<file path="config.mk">
export PLATFORM = ihp-sg13g2
export DESIGN_NAME = branch_sequencer
export DESIGN_NICKNAME = d
export VERILOG_FILES = /design/src/rtl/branch_sequencer.sv
export SDC_FILE = /design/constraint.sdc
export NUM_CORES = 1
export LEC_CHECK = 0
export BUFFER_PORTS_ARGS = -buffer_cell sg13g2_buf_2
export CAP_MARGIN = 20
export CORE_AREA = 22 22 111 114
export DETAILED_ROUTE_END_ITERATION = 7
export DIE_AREA = 0 0 133 136
export PLACE_DENSITY = 0.76
export SETUP_SLACK_MARGIN = 0.15
export SLEW_MARGIN = 20
export SYNTH_ARGS = -nofsm -noshare
export SYNTH_HDL_FRONTEND = slang
export SYNTH_SLANG_ARGS = --single-unit
export TNS_END_PERCENT = 10
</file>
<file path="constraint.sdc">
create_clock -name clk -period 1.2 [get_ports clk]
set_input_delay 0.12 -clock clk [delete_from_list [all_inputs] [get_ports clk]]
set_output_delay 0.12 -clock clk [all_outputs]
set_load 0.005 [all_outputs]
</file>
<file path="src/rtl/branch_sequencer.sv">
// branch_sequencer: program-flow sequencer owning the PC and a private
// return-address stack. Resolves jump/call/return (optionally conditioned on
// the zero flag), stalls on en=0, and halts on OP_HALT or stack misuse.
//
// Build option: define BRANCH_SEQ_STACK_WRAP_EN to make the return stack
// circular (a call on a full stack overwrites the oldest entry instead of
// raising err_overflow and halting). Underflow handling is the same in both.
module branch_sequencer #(
    parameter int unsigned PC_WIDTH          = 5,
    parameter int unsigned OPCODE_WIDTH      = 6,
    parameter int unsigned INSTRUCTION_WIDTH = 40,
    parameter int unsigned STACK_DEPTH       = 4,
    parameter logic [OPCODE_WIDTH-1:0] OP_JMP  = OPCODE_WIDTH'(6'h10),
    parameter logic [OPCODE_WIDTH-1:0] OP_JMP0 = OPCODE_WIDTH'(6'h11),
    parameter logic [OPCODE_WIDTH-1:0] OP_JMP1 = OPCODE_WIDTH'(6'h12),
    parameter logic [OPCODE_WIDTH-1:0] OP_CALL = OPCODE_WIDTH'(6'h13),
    parameter logic [OPCODE_WIDTH-1:0] OP_CAL0 = OPCODE_WIDTH'(6'h14),
    parameter logic [OPCODE_WIDTH-1:0] OP_CAL1 = OPCODE_WIDTH'(6'h15),
    parameter logic [OPCODE_WIDTH-1:0] OP_RET  = OPCODE_WIDTH'(6'h16),
    parameter logic [OPCODE_WIDTH-1:0] OP_RET0 = OPCODE_WIDTH'(6'h17),
    parameter logic [OPCODE_WIDTH-1:0] OP_RET1 = OPCODE_WIDTH'(6'h18),
    parameter logic [OPCODE_WIDTH-1:0] OP_HALT = OPCODE_WIDTH'(6'h3F)
) (
    input  logic                                 clk,
    input  logic                                 rst_n,
    input  logic                                 en,
    input  logic [INSTRUCTION_WIDTH-1:0]         instr,
    input  logic                                 zero_flag,
    output logic [PC_WIDTH-1:0]                  pc,
    output logic                                 taken,
    output logic                                 pushed,
    output logic                                 popped,
    output logic [$clog2(STACK_DEPTH+1)-1:0]     depth,
    output logic                                 err_overflow,
    output logic                                 err_underflow,
    output logic                                 halted
);

    localparam int unsigned DEPTH_W = $clog2(STACK_DEPTH + 1);
    localparam int unsigned PTR_W   = (STACK_DEPTH > 1) ? $clog2(STACK_DEPTH) : 1;

    typedef enum logic [0:0] {
        S_RUN  = 1'b0,
        S_HALT = 1'b1
    } state_e;

    // Registered state
    state_e                state_q, state_d;
    logic [PC_WIDTH-1:0]   pc_q, pc_d;
    logic [DEPTH_W-1:0]    depth_q, depth_d;
    logic [PTR_W-1:0]      top_q, top_d;
    logic [PC_WIDTH-1:0]   stack_q [STACK_DEPTH];
    logic [PC_WIDTH-1:0]   stack_d [STACK_DEPTH];
    logic                  taken_q, taken_d;
    logic                  pushed_q, pushed_d;
    logic                  popped_q, popped_d;
    logic                  ovf_q, ovf_d;
    logic                  unf_q, unf_d;
    logic                  halted_q, halted_d;

    // Decode results
    logic [OPCODE_WIDTH-1:0] opcode_c;
    logic [PC_WIDTH-1:0]     target_c;
    logic                    is_jmp_c;
    logic                    is_call_c;
    logic                    is_ret_c;
    logic                    is_halt_c;
    logic                    cond_c;

    // Derived arithmetic
    logic [PC_WIDTH-1:0]     pc_inc_c;
    logic [PTR_W-1:0]        top_inc_c;
    logic [PTR_W-1:0]        top_dec_c;
    logic                    stack_full_c;
    logic                    stack_empty_c;

    // Only the opcode and target fields matter; the rest of the word is ignored
    logic unused_instr;
    assign unused_instr = ^instr;

    // Field extraction and opcode classification with condition evaluation
    always_comb begin
        opcode_c  = instr[32 +: OPCODE_WIDTH];
        target_c  = instr[24 +: PC_WIDTH];
        is_jmp_c  = 1'b0;
        is_call_c = 1'b0;
        is_ret_c  = 1'b0;
        is_halt_c = 1'b0;
        cond_c    = 1'b0;
        case (opcode_c)
            OP_JMP: begin
                is_jmp_c = 1'b1;
                cond_c   = 1'b1;
            end
            OP_JMP0: begin
                is_jmp_c = 1'b1;
                cond_c   = zero_flag;
            end
            OP_JMP1: begin
                is_jmp_c = 1'b1;
                cond_c   = ~zero_flag;
            end
            OP_CALL: begin
                is_call_c = 1'b1;
                cond_c    = 1'b1;
            end
            OP_CAL0: begin
                is_call_c = 1'b1;
                cond_c    = zero_flag;
            end
            OP_CAL1: begin
                is_call_c = 1'b1;
                cond_c    = ~zero_flag;
            end
            OP_RET: begin
                is_ret_c = 1'b1;
                cond_c   = 1'b1;
            end
            OP_RET0: begin
                is_ret_c = 1'b1;
                cond_c   = zero_flag;
            end
            OP_RET1: begin
                is_ret_c = 1'b1;
                cond_c   = ~zero_flag;
            end
            OP_HALT: begin
                is_halt_c = 1'b1;
            end
            default: begin
                cond_c = 1'b0;
            end
        endcase
    end

    // PC increment and circular stack pointer arithmetic
    always_comb begin
        pc_inc_c      = pc_q + PC_WIDTH'(1);
        top_inc_c     = (top_q == PTR_W'(STACK_DEPTH - 1)) ? '0 : top_q + PTR_W'(1);
        top_dec_c     = (top_q == '0) ? PTR_W'(STACK_DEPTH - 1) : top_q - PTR_W'(1);
        stack_full_c  = (depth_q == DEPTH_W'(STACK_DEPTH));
        stack_empty_c = (depth_q == '0);
    end

    // Next-state, stack update and pulse generation
    always_comb begin
        state_d  = state_q;
        pc_d     = pc_q;
        depth_d  = depth_q;
        top_d    = top_q;
        stack_d  = stack_q;
        taken_d  = 1'b0;
        pushed_d = 1'b0;
        popped_d = 1'b0;
        ovf_d    = ovf_q;
        unf_d    = unf_q;

        case (state_q)
            S_RUN: begin
                if (en) begin
                    if (is_halt_c) begin
                        state_d = S_HALT;
                    end else if (is_jmp_c && cond_c) begin
                        pc_d    = target_c;
                        taken_d = 1'b1;
                    end else if (is_call_c && cond_c) begin
                        if (!stack_full_c) begin
                            stack_d[top_q] = pc_inc_c;
                            top_d          = top_inc_c;
                            depth_d        = depth_q + DEPTH_W'(1);
                            pc_d           = target_c;
                            taken_d        = 1'b1;
                            pushed_d       = 1'b1;
                        end else begin
`ifdef BRANCH_SEQ_STACK_WRAP_EN
                            // Full ring: top_q points at the oldest slot
                            stack_d[top_q] = pc_inc_c;
                            top_d          = top_inc_c;
                            pc_d           = target_c;
                            taken_d        = 1'b1;
                            pushed_d       = 1'b1;
`else
                            ovf_d   = 1'b1;
                            state_d = S_HALT;
`endif
                        end
                    end else if (is_ret_c && cond_c) begin
                        if (!stack_empty_c) begin
                            pc_d     = stack_q[top_dec_c];
                            top_d    = top_dec_c;
                            depth_d  = depth_q - DEPTH_W'(1);
                            taken_d  = 1'b1;
                            popped_d = 1'b1;
                        end else begin
                            unf_d   = 1'b1;
                            state_d = S_HALT;
                        end
                    end else begin
                        pc_d = pc_inc_c;
                    end
                end
            end
            S_HALT: begin
                state_d = S_HALT;
            end
            default: begin
                state_d = S_HALT;
            end
        endcase

        halted_d = (state_d == S_HALT);
    end

    // State register with synchronous active-low reset
    always_ff @(posedge clk) begin
        if (!rst_n) begin
            state_q  <= S_RUN;
            pc_q     <= '0;
            depth_q  <= '0;
            top_q    <= '0;
            taken_q  <= 1'b0;
            pushed_q <= 1'b0;
            popped_q <= 1'b0;
            ovf_q    <= 1'b0;
            unf_q    <= 1'b0;
            halted_q <= 1'b0;
            for (int i = 0; i < int'(STACK_DEPTH); i++) begin
                stack_q[i] <= '0;
            end
        end else begin
            state_q  <= state_d;
            pc_q     <= pc_d;
            depth_q  <= depth_d;
            top_q    <= top_d;
            taken_q  <= taken_d;
            pushed_q <= pushed_d;
            popped_q <= popped_d;
            ovf_q    <= ovf_d;
            unf_q    <= unf_d;
            halted_q <= halted_d;
            for (int i = 0; i < int'(STACK_DEPTH); i++) begin
                stack_q[i] <= stack_d[i];
            end
        end
    end

    // Output mapping
    assign pc            = pc_q;
    assign taken         = taken_q;
    assign pushed        = pushed_q;
    assign popped        = popped_q;
    assign depth         = depth_q;
    assign err_overflow  = ovf_q;
    assign err_underflow = unf_q;
    assign halted        = halted_q;

endmodule
</file>
* Word level (Yosys, flattened, before mapping)
Index checks and enable logic that the tools add are counted.
** Storage, ports and cells
- Memories :: 0
- Bits in latches :: 0
- Register bits after elaboration :: 36
- Memory bits (read-only) :: 0
- Memory bits (writable) :: 0
** Cells by class
- Equality and inequality tests :: 16
- Shift operators :: 0
- $mul :: 0
- Multiplexer cells :: 39
- Reduce and logical (&&, ||, !) cells :: 21
- Bitwise operators :: 10
- Div/mod/pow operators :: 0
- Add/subtract/negate cells :: 5
- $lt $le $gt $ge :: 3
** Operator list (number)
- 6-bit by 5-bit equality test with 1-bit output, second input constant :: 9
- 5-bit two-way mux :: 8
- 20-bit bitwise mux :: 1
- 3-bit OR reduction :: 6
- 1-bit two-way mux :: 16
- 7-bit AND reduction :: 2
- 2-bit two-way mux :: 6
- 3-bit two-way mux :: 4
- 6-bit AND reduction :: 2
- 6-bit OR reduction :: 2
- 5-bit binary-select mux with 2-bit select :: 1
- 5-bit demux with 2-bit select :: 1
- 1-bit NOT :: 8
- 6-bit equality test, second input constant :: 1
- 3-bit >= comparator, second input constant :: 2
- 2-bit NOT with 3-bit output :: 2
- 5-bit by 1-bit adder with 5-bit output, second input constant :: 1
- 5-bit AND reduction :: 1
- 1-bit logical AND :: 4
- 4-bit inequality test, second input constant :: 1
- 4-bit OR reduction :: 1
- 3-bit by 1-bit adder with 3-bit output, second input constant :: 1
- 3-bit equality test, second input constant :: 1
- 3-bit zero test :: 1
- other kinds (12) :: 12

* Depth between registers and ports, before layout
Gate-level depths: netlist (run 1).
- Word-level depth :: 10
- Gate-level depth with buffers :: 8
- Mapped depth without buffers :: 6

* Worst setup path before layout (run 1)
Ideal clock, no wire load.
- Kind :: input port to flip-flop
- Start point :: input port instr[34]
- End point :: register depth_q[0] (netlist: depth[0])
- Slack :: -27 ps
- Stages :: 8
- Arrival :: 1110 ps
- Data required time :: 1083 ps
- Setup time :: 117 ps
- Path through :: buf_8 > or2_1 > or4_1 > a221oi_1 > a21o_1 > buf_8 > xor2_1 > and2_1
** Between the ends
- Longest elaborated chain between the ends :: 6
- Elaborated cells on any way between the ends :: 31
** RTL lines
- start, declared :: RTL line 27 : input logic [INSTRUCTION_WIDTH-1:0] instr,
- 6-bit by 5-bit equality test with 1-bit output :: RTL line 90 : case (opcode_c)
- 3-bit OR reduction (no line)
- 1-bit one-hot mux with 3 select lines or 1-bit two-way mux (tied branches) :: RTL line 90
- 1-bit logical AND (on tied branches) :: RTL line 166, 163, 187
- 2-bit by 1-bit inequality test with 1-bit output (no line) (tied with other cells)
- 7-bit AND reduction (no line)
- end signal, assigned :: RTL line 233 : depth_q <= depth_d;
- end, declared :: RTL line 50 : logic [DEPTH_W-1:0] depth_q, depth_d;
Several ways; a longest one is shown, not always the timed one.
A chain may end at the register's enable or synchronous reset.

* Final worst setup path (run 1)
- Start point :: input port instr[33]
- End point :: register halted_q (netlist: halted)
** Between the ends
- Longest elaborated chain between the ends :: 10
- Elaborated cells on any way between the ends :: 30
** RTL lines
- 6-bit by 5-bit equality test with 1-bit output :: RTL line 90
- 3-bit OR reduction (no line)
- 1-bit one-hot mux with 3 select lines or 1-bit two-way mux (tied branches) :: RTL line 90
- 1-bit logical AND :: RTL line 187 : end else if (is_ret_c && cond_c) begin
- 1-bit two-way mux :: RTL line 187
- 1-bit two-way mux :: RTL line 166 : end else if (is_call_c && cond_c) begin
- 1-bit two-way mux :: RTL line 163 : end else if (is_jmp_c && cond_c) begin
- 1-bit two-way mux (*) :: RTL line 161 : if (is_halt_c) begin
- 1-bit two-way mux (*) :: RTL line 160 : if (en) begin
- 1-bit one-hot mux with 2 select lines (*) :: RTL line 158 : case (state_q)
- end signal, assigned :: RTL line 240 : halted_q <= halted_d;
- end, declared :: RTL line 59 : logic halted_q, halted_d;
Every way passes the cells marked *; elsewhere a longest branch is shown, timed or not.

==> results.ini, run 1 <==
[synthesis]
synth_area_leader_cell = dfrbpq_1
netlist_instances = 225
synth_seq_cells = 36
ys_top_cells_by_area = dfrbpq_1, nand3_1, o21ai_1, mux4_1, a21oi_1
yosys_warnings = 1
synth_top_area_share_pct = 47.4
synth_area_um2 = 3720
yosysSeqAreaShare_pct = 47.4
avgSynthCellArea_um2 = 16.5
synth_cell_types = 31

[timing]
period_needed_ns = 1.14
fanout_violations = 0
fin_crit_sh_pct = 95.2
rsz0062_at_grt = true
holdWs_ns = 0.0878
skew_ns = 0.00663
hold_viol = 0
setup_viol = 0
slew_viol_final = 0
tightest_slew_ns = 0.200
worst_slew_margin_rel_pct = 92.0
fmax_ghz = 0.876

[cts]
cts_inserted_buffers = 9
clock_latency_ns = 0.22
cts.sinks = 36
cts_hold_buffers = 0
cts_max_path_buffers = 2
cts_root_buf = buf_4
htreeDepth = 3
cts_tree = done
clk_pin_slew_worst_paths_ns = 0.04

[power_and_ir_drop]
p_switching_w = 0.000409
p_int_w = 0.00201
power.density_nw_per_um2 = 503
leakagePower_nw = 225
finalPower_w = 0.00242
pwr-share-comb_pct = 8.1
peakVddDrop_mv = 4.16
sequentialPowerShare_pct = 68.3
swShare_pct = 16.9
clock_power_share_pct = 23.6

[finish]
final_common_cell = buf_1
stdcell_count = 354
layout.nets = 396
num_antenna_cells = 0
synthToLayoutAreaGrowth_pct = 29.4
utilization_pct = 59.8
fill_cells = 440
drive_above_1_share_pct = 15.8
layout_common_cells = buf_1, nand3_1, o21ai_1, tiehi, dfrbpq_1

[floorplanning]
rows = 24
tap_cells = 0
core_area_um2 = 8060
die_area_um2 = 18100
die_w_um = 133
initial_core_util_pct = 46.2
ios = 58
die_y_um = 136

[setup_path]
worstPathArrival_ns = 1.24
critPathTopFamily = buffers and inverters
start_kind = input port
worstPathMaxFanout = 4
cp.required_ns = 1.30
path_class = in2reg
path_common_cell = buf_1
worst-path-buf-inv = 5
crit_chain = buf_2 > buf_1 > nand2b_1 > o21ai_1 > buf_1 > nand4_1 > buf_1 > buf_1 > nand3_1 > a21oi_1 > nor2b_1
cpPeakStageDelay_ns = 0.21
end_kind = flop
slowest_stage = nand4_1

[global_route]
grt_max_degree = 9
grt.total_usage_pct = 5.96
grt_pass1_wl_mm = 12.1
gr-total-overflow = 0
antenna_found_initial = 0
grt_pass1_vias = 2044

[placed_design]
dp_hpwl_mm = 5.73
place_congestion = 0.473
dpl.cell_count = 335
io_buffers = 28

[min_path]
hold_class = in2reg

[detailed_routing]
via_count = 1992
drtAntennaViolNets = 0
first_pass_iters = 4
viasPerCell = 5.63
wl_per_cell_um = 20.5
metal2Wirelength_mm = 4.08
first_iter_violations = 120
wirelength_mm = 7.25
drc = 0
metal3_length_mm = 2.83
metal4_length_um = 341

[flow_run]
drv_cap = 0

[status]
outcome = finished clean

## worst reg2reg max path, stage delays in order (launching register included)
cell and delay (ns):
dfrbpq_2 0.19, nand2b_1 0.11, a21oi_2 0.09, and4_2 0.21, nand3_1 0.09, buf_4 0.11, buf_2 0.08, o21ai_1 0.09
## power by group through the flow
stage               clock network [W]  logic, W  registers (W)
floorplan                           0  0.000115        0.00167
global placement                    0  0.000185        0.00167
detailed placement                  0  0.000190        0.00167
CTS                          0.000587  0.000192        0.00165
global route                 0.000629  0.000219        0.00165
finish                       0.000571  0.000195        0.00165
## synth_stat cells
cell      number
nand3_1       38
dfrbpq_1      36
o21ai_1       36
nand2_1       16
a21oi_1       14
buf_1         12
nand2b_1       8
nor2b_1        7
nand4_1        6
nor2_1         6
xnor2_1        6
inv_1          5
mux4_1         5
and2_1         4
nand3b_1       3
nor3_1         3
xor2_1         3
and4_1         2
buf_8          2
mux2_1         2
a21o_1         1
a221oi_1       1
and3_1         1
and4_2         1
nand2b_2       1
nor4_1         1
nor4_2         1
or2_1          1
or3_1          1
or4_1          1
tiehi          1
## stage by stage
step / cell area (um2) / setup WS [ns] / TNS [ns]
global placement: 4600 / -0.147 / -1.33
finish: 4810 / 0.0582 / 0
floorplan: 4000 / -0.0209 / -0.0309
CTS: 4790 / 0.0996 / 0
global route: 4810 / -0.0196 / -0.0730
detailed placement: 4600 / -0.166 / -3.14
## cells by family (layout without fill, tap and decap cells)
kind of cell              after synthesis  in the layout  share of synthesized area (%)
and+or+nand+nor                       101            101                           25.5
buffers and inverters                  19            113                           4.34
other                                   1             36                          0.195
xor gates and xnor gates                9              9                           3.51
DFF                                    36             36                           47.4
AOI/OAI and AO/OA                      52             52                           12.9
muxes                                   7              7                           6.10
## routing by layer
metal   part of all wire, %  global-route usage [%]  up-vias
Metal5                    0                       0        -
Metal4                  4.7                       0        0
Metal3                   39                    8.25       61
Metal2                   56                    16.8      866
Metal1                    -                       -     1065
## state kept, by name, summed over array words and instances (netlist names)
name           flops
stack_q           20
pc                 5
depth              3
top_q              2
err_overflow       1
err_underflow      1
halted             1
popped             1
pushed             1
taken              1
## path summary, 6_finish.rpt
check               start            to  slack [ns]  cells after the start
max             instr[33]        halted        0.06                     11
min                    en        halted        0.09                      3
max reg2reg        halted    stack_q[0]        0.10                      7
min reg2reg  err_overflow  err_overflow        0.28                      2
## area by class of cell
| class | instances | area, um2 | area share (%) |
|---|---|---|---|
| multi-input combinational | 169 | 1800 | 37.4 |
| sequential | 36 | 1770 | 36.7 |
| timing repair buffer | 95 | 806 | 16.7 |
| tie | 36 | 261 | 5.43 |
| clock buffer | 9 | 131 | 2.71 |
| inverter | 5 | 27.2 | 0.565 |
| clock inverter | 4 | 21.8 | 0.452 |
## timing repair
item                       4_1_cts  5_1_grt
pin swaps                        4        4
setup buffers                    4        2
setup endpoints to repair       30       33
resized for setup                4        3
Note: power is estimated with default switching activity, not from simulation.
==> run 2: changes to the inputs <==
HOLD_SLACK_MARGIN = 0.08   (was not set)
SETUP_SLACK_MARGIN = not set   (was 0.15)
==> run 2 against run 1 <==
Die area unchanged; design area down 1.2%; routed wire length increased by 4.0%; worst hold slack better by 0.018 ns; largest power group unchanged.
==> results.ini, run 2 (same netlist as run 1, synthesis figures left out) <==
[global_route]
antenna_found_initial = 0  ; unchanged
gr-total-overflow = 0  ; unchanged
grt_pass1_vias = 2006  ; was 2044
grt_pass1_wl_mm = 12.0  ; was 12.1 mm
grt_max_degree = 9  ; unchanged
grt.total_usage_pct = 6.00  ; was 5.96%

[setup_path]
cp.required_ns = 1.29  ; was 1.30 ns
crit_chain = nand2b_2 > a21oi_2 > and4_2 > nand3_1 > buf_4 > o21ai_1  ; was buf_2 > buf_1 > nand2b_1 > o21ai_1 > buf_1 > nand4_1 > buf_1 > buf_1 > nand3_1 > a21oi_1 > nor2b_1
critPathTopFamily = simple AND/OR/NAND/NOR gates  ; was buffers and inverters
worstPathMaxFanout = 8  ; was 4
cpPeakStageDelay_ns = 0.21  ; about the same
slowest_stage = and4_2  ; was nand4_1
worst-path-buf-inv = 1  ; was 5
worstPathArrival_ns = 1.21  ; was 1.24 ns
end_kind = flop  ; unchanged
path_class = reg2reg  ; was in2reg
start_kind = flop  ; was input port

[detailed_routing]
wl_per_cell_um = 21.6  ; was 20.5 um
via_count = 1949  ; was 1992
metal3_length_mm = 2.83  ; about the same
wirelength_mm = 7.53  ; was 7.25 mm
viasPerCell = 5.60  ; was 5.63
drtAntennaViolNets = 0  ; unchanged
metal4_length_um = 228  ; was 341 um
first_iter_violations = 129  ; was 120
metal2Wirelength_mm = 4.46  ; was 4.08 mm
drc = 0  ; unchanged
first_pass_iters = 4  ; unchanged

[timing]
worst_slew_margin_rel_pct = 88.8  ; was 92.0%
setup_viol = 0  ; unchanged
fin_crit_sh_pct = 93.6  ; was 95.2%
finalSetupTns_ns = 0  ; unchanged
slew_viol_final = 0  ; unchanged
tightest_slew_ns = 0.281  ; was 0.200 ns
hold_viol = 0  ; unchanged
skew_ns = 0.00585  ; was 0.00663 ns
fmax_ghz = 0.890  ; was 0.876 GHz
fanout_violations = 0  ; unchanged
rsz0062_at_grt = true  ; unchanged
period_needed_ns = 1.12  ; was 1.14 ns

[power_and_ir_drop]
power.density_nw_per_um2 = 512  ; was 503 nW/um2
peakVddDrop_mv = 2.71  ; was 4.16 mV
leakagePower_nw = 227  ; was 225 nW

[finish]
drive_above_1_share_pct = 15.8  ; about the same
largest_reg_flops = 20  ; unchanged
layout_common_cells = buf_1, nand3_1, o21ai_1, tiehi, dfrbpq_1  ; unchanged
top_register = stack_q  ; unchanged
num_antenna_cells = 0  ; unchanged
final_cell_area_um2 = 4750  ; was 4810 um2
final_common_cell = buf_1  ; unchanged
synthToLayoutAreaGrowth_pct = 27.8  ; was 29.4%
layout.nets = 390  ; was 396

[cts]
cts_inserted_buffers = 9  ; unchanged
cts.sinks = 36  ; unchanged
clock_latency_ns = 0.23  ; was 0.22 ns
htreeDepth = 3  ; unchanged
cts_max_path_buffers = 2  ; unchanged
clk_pin_slew_worst_paths_ns = 0.04  ; about the same
cts_tree = done  ; unchanged
cts_root_buf = buf_4  ; unchanged

[floorplanning]
rows = 24  ; unchanged
die_y_um = 136  ; unchanged
die_w_um = 133  ; unchanged
ios = 58  ; unchanged
core_area_um2 = 8060  ; unchanged
tap_cells = 0  ; unchanged
initial_core_util_pct = 46.2  ; unchanged
die_area_um2 = 18100  ; unchanged

[min_path]
hold_class = in2reg  ; unchanged

[flow_run]
drv_cap = 0  ; unchanged

[placed_design]
place_area_um2 = 4550  ; was 4600 um2
dp_hpwl_mm = 5.94  ; was 5.73 mm
io_buffers = 28  ; unchanged
place_congestion = 0.482  ; was 0.473

[status]
outcome = finished clean  ; unchanged

==> run 2: power breakdown <==
part	internal (W)	switching, W
Sequential	0.00164	0.0000146
Clock	0.000285	0.000292
Combinational	0.0000884	0.000112
==> run 2: worst paths after layout <==
kind | startpoint | end | slack [ns] | cells after the start
setup / recovery | halted | stack_q[15] | 0.08 | 6
hold / removal | rst_n | err_overflow | 0.11 | 2
setup reg to reg | halted | stack_q[15] | 0.08 | 6
hold reg to reg | err_overflow | err_overflow | 0.29 | 2
==> run 2: per-layer routing <==
metal   vias to the layer above  part of all wire, %  GRT usage (%)
Metal1                     1049                    -              -
Metal2                      848                   59           16.8
Metal3                       49                   38           8.27
Metal4                        3                  3.0          0.187
Metal5                        -                 0.16              0
==> run 2: stage by stage <==
step	hold WS (ns)	util, %	setup WS, ns	power, W	instances
2_1_floorplan	0.238	-	-0.0266	0.00178	260
3_3_place_gp	0.275	56.5	-0.127	0.00186	332
3_5_place_dp	0.281	56.5	-0.159	0.00187	332
4_1_cts	0.0933	58.8	0.00974	0.00244	348
5_1_grt	0.0858	59.0	-0.0198	0.00251	348
6_report	0.105	59.0	0.0764	0.00243	348
==> run 2: final cells by class <==
| type | count | area, um2 |
|---|---|---|
| tie cells | 36 | 261 |
| multi-input cells | 169 | 1800 |
| inverters | 5 | 27.2 |
| repair buffers | 89 | 746 |
| fillers | 441 | 3300 |
| flip-flops and latches | 36 | 1770 |
| clock buffers | 9 | 131 |
| clock inverters | 4 | 21.8 |
==> run 2: repair_timing <==
action | 4_1_cts | 5_1_grt
setup buffers | 2 | 1
hold buffers | 1 | 0
gates resized for setup | 1 | 4
hold endpoints to repair | 1 | 0
setup endpoints to repair | 4 | 25
pin swaps | 1 | 4
==> run 3: changes to the inputs <==
==> constraint.sdc (replaced) <==
create_clock -name clk -period 1.2 [get_ports clk]
set_input_delay 0.24 -clock clk [delete_from_list [all_inputs] [get_ports clk]]
set_output_delay 0.24 -clock clk [all_outputs]
set_load 0.005 [all_outputs]
==> run 3 against run 2 <==
Non-clock buffer count rose by 5; design area increased by 2.4%; total power increased by 0.25%; routed wire length is 2.3% lower; critical path depth up 1; largest cell class unchanged; largest power group unchanged.
==> results.ini, run 3 (same netlist as run 1, synthesis figures left out) <==
[status]
outcome = finished clean  ; unchanged

[setup_path]
end_kind = flop  ; unchanged
start_kind = input port  ; was flop
worstPathArrival_ns = 1.27  ; was 1.21 ns
cp.required_ns = 1.31  ; was 1.29 ns
worstPathMaxFanout = 8  ; unchanged
path_class = in2reg  ; was reg2reg

[min_path]
hold_class = in2reg  ; unchanged

[finish]
layout_common_cells = buf_1, nand3_1, o21ai_1, tiehi, dfrbpq_1  ; unchanged
stdcell_count = 353  ; was 348
drive_above_1_share_pct = 18.1  ; was 15.8%
utilization_pct = 60.4  ; was 59.0%
num_antenna_cells = 0  ; unchanged
fill_cells = 434  ; was 441
top_register = stack_q  ; unchanged
largest_reg_flops = 20  ; unchanged
final_common_cell = buf_1  ; unchanged
layout.nets = 395  ; was 390
synthToLayoutAreaGrowth_pct = 30.9  ; was 27.8%

[cts]
cts_tree = done  ; unchanged
cts.sinks = 36  ; unchanged
cts_max_path_buffers = 2  ; unchanged
cts_root_buf = buf_4  ; unchanged
clk_pin_slew_worst_paths_ns = 0.05  ; was 0.04 ns
cts_inserted_buffers = 9  ; unchanged
clock_latency_ns = 0.23  ; about the same
htreeDepth = 3  ; unchanged

[flow_run]
drv_cap = 0  ; unchanged

[timing]
hold_viol = 0  ; unchanged
period_needed_ns = 1.16  ; was 1.12 ns
fmax_ghz = 0.863  ; was 0.890 GHz
worst_slew_margin_rel_pct = 92.0  ; was 88.8%
skew_ns = 0.00805  ; was 0.00585 ns
fin_crit_sh_pct = 96.6  ; was 93.6%
slew_viol_final = 0  ; unchanged
setup_viol = 0  ; unchanged
tightest_slew_ns = 0.201  ; was 0.281 ns
fanout_violations = 0  ; unchanged
rsz0062_at_grt = true  ; unchanged

[detailed_routing]
viasPerCell = 5.55  ; was 5.60
first_pass_iters = 4  ; unchanged
first_iter_violations = 153  ; was 129
drc = 0  ; unchanged
drtAntennaViolNets = 0  ; unchanged
wirelength_mm = 7.36  ; was 7.53 mm
via_count = 1959  ; was 1949
wl_per_cell_um = 20.8  ; was 21.6 um

[floorplanning]
die_y_um = 136  ; unchanged
initial_core_util_pct = 46.2  ; unchanged
die_area_um2 = 18100  ; unchanged
ios = 58  ; unchanged
rows = 24  ; unchanged
core_area_um2 = 8060  ; unchanged
tap_cells = 0  ; unchanged
die_w_um = 133  ; unchanged

[global_route]
gr-total-overflow = 0  ; unchanged
grt_max_degree = 9  ; unchanged
grt_pass1_wl_mm = 12.2  ; was 12.0 mm
antenna_found_initial = 0  ; unchanged
grt_pass1_vias = 2010  ; was 2006
grt.total_usage_pct = 6.01  ; was 6.00%

[placed_design]
place_congestion = 0.477  ; was 0.482
dpl.cell_count = 335  ; was 332
dp_hpwl_mm = 5.88  ; was 5.94 mm
io_buffers = 28  ; unchanged

[power_and_ir_drop]
leakagePower_nw = 222  ; was 227 nW
peakVddDrop_mv = 5.53  ; was 2.71 mV
power.density_nw_per_um2 = 501  ; was 512 nW/um2

[run 3: cell types whose count changed in the layout (fill, tap and decap cells not counted)]
cell           before  now
nor2_2              0    1
nand2_1            16   14
nor2_1              6    5
buf_2              34   33
dlygate4sd3_1       1    0
buf_4              13   17
nand2_2             0    2
buf_8               0    3
[run 3: path summary, 6_finish.rpt]
kind                        end  cells after the start           from  slack, ns
hold reg to reg   err_underflow                      2  err_underflow       0.28
setup / recovery       depth[0]                      7      instr[37]       0.04
setup reg to reg     stack_q[5]                      7         halted       0.08
hold / removal         top_q[0]                      2          rst_n       0.22
[run 3: stage by stage]
| step | setup slack (ns) | instance area [um2] | total power [W] | hold slack, ns | setup TNS (ns) |
|---|---|---|---|---|---|
| detailed placement | -0.263 | 4610 | 0.00187 | 0.277 | -6.32 |
| global route | -0.0146 | 4870 | 0.00253 | 0.213 | -0.0273 |
| floorplan | -0.141 | 4000 | 0.00179 | 0.266 | -1.24 |
| CTS | 0.00859 | 4760 | 0.00244 | 0.212 | 0 |
| global placement | -0.253 | 4610 | 0.00186 | 0.274 | -5.00 |
| finish | 0.0412 | 4870 | 0.00244 | 0.215 | 0 |
[run 3: metal layers]
layer / wire, um / track usage (%) / part of all wire (%) / vias to the layer above
Metal1: - / - / - / 1067
Metal2: 4180 / 17.2 / 57 / 834
Metal3: 2800 / 8.17 / 38 / 58
Metal4: 368 / 0 / 5.0 / 0
Metal5: 0 / 0 / 0 / -
[run 3: final cells by class]
cell class / instances / area [um2] / share of cell area (%)
multi-input cells: 169 / 1810 / 37.2
flip-flops and latches: 36 / 1770 / 36.3
repair buffers: 94 / 849 / 17.4
tie cells: 36 / 261 / 5.37
clock buffers: 9 / 131 / 2.68
inverters: 5 / 27.2 / 0.559
clock inverters: 4 / 21.8 / 0.447
[run 3: report_power, final]
| group | switching [W] | internal [W] |
|---|---|---|
| clock | 0.000290 | 0.000285 |
| combinational | 0.000113 | 0.0000964 |
| sequential | 0.0000137 | 0.00164 |
[run 3: worst max-delay path, stage by stage]
cell	delay, ns
buf_2	0.06
nand2b_2	0.11
or4_1	0.24
a221oi_1	0.20
a21o_2	0.21
xor2_1	0.12
and2_1	0.09
[run 3: repair_timing]
item / CTS / global route
hold buffers: 0 / 0
hold endpoints to repair: 0 / 0
pin swaps: 0 / 18
endpoints found under the setup margin: 5 / 33
gates cloned: 0 / 0
setup buffers: 0 / 5
gates resized for setup: 1 / 15
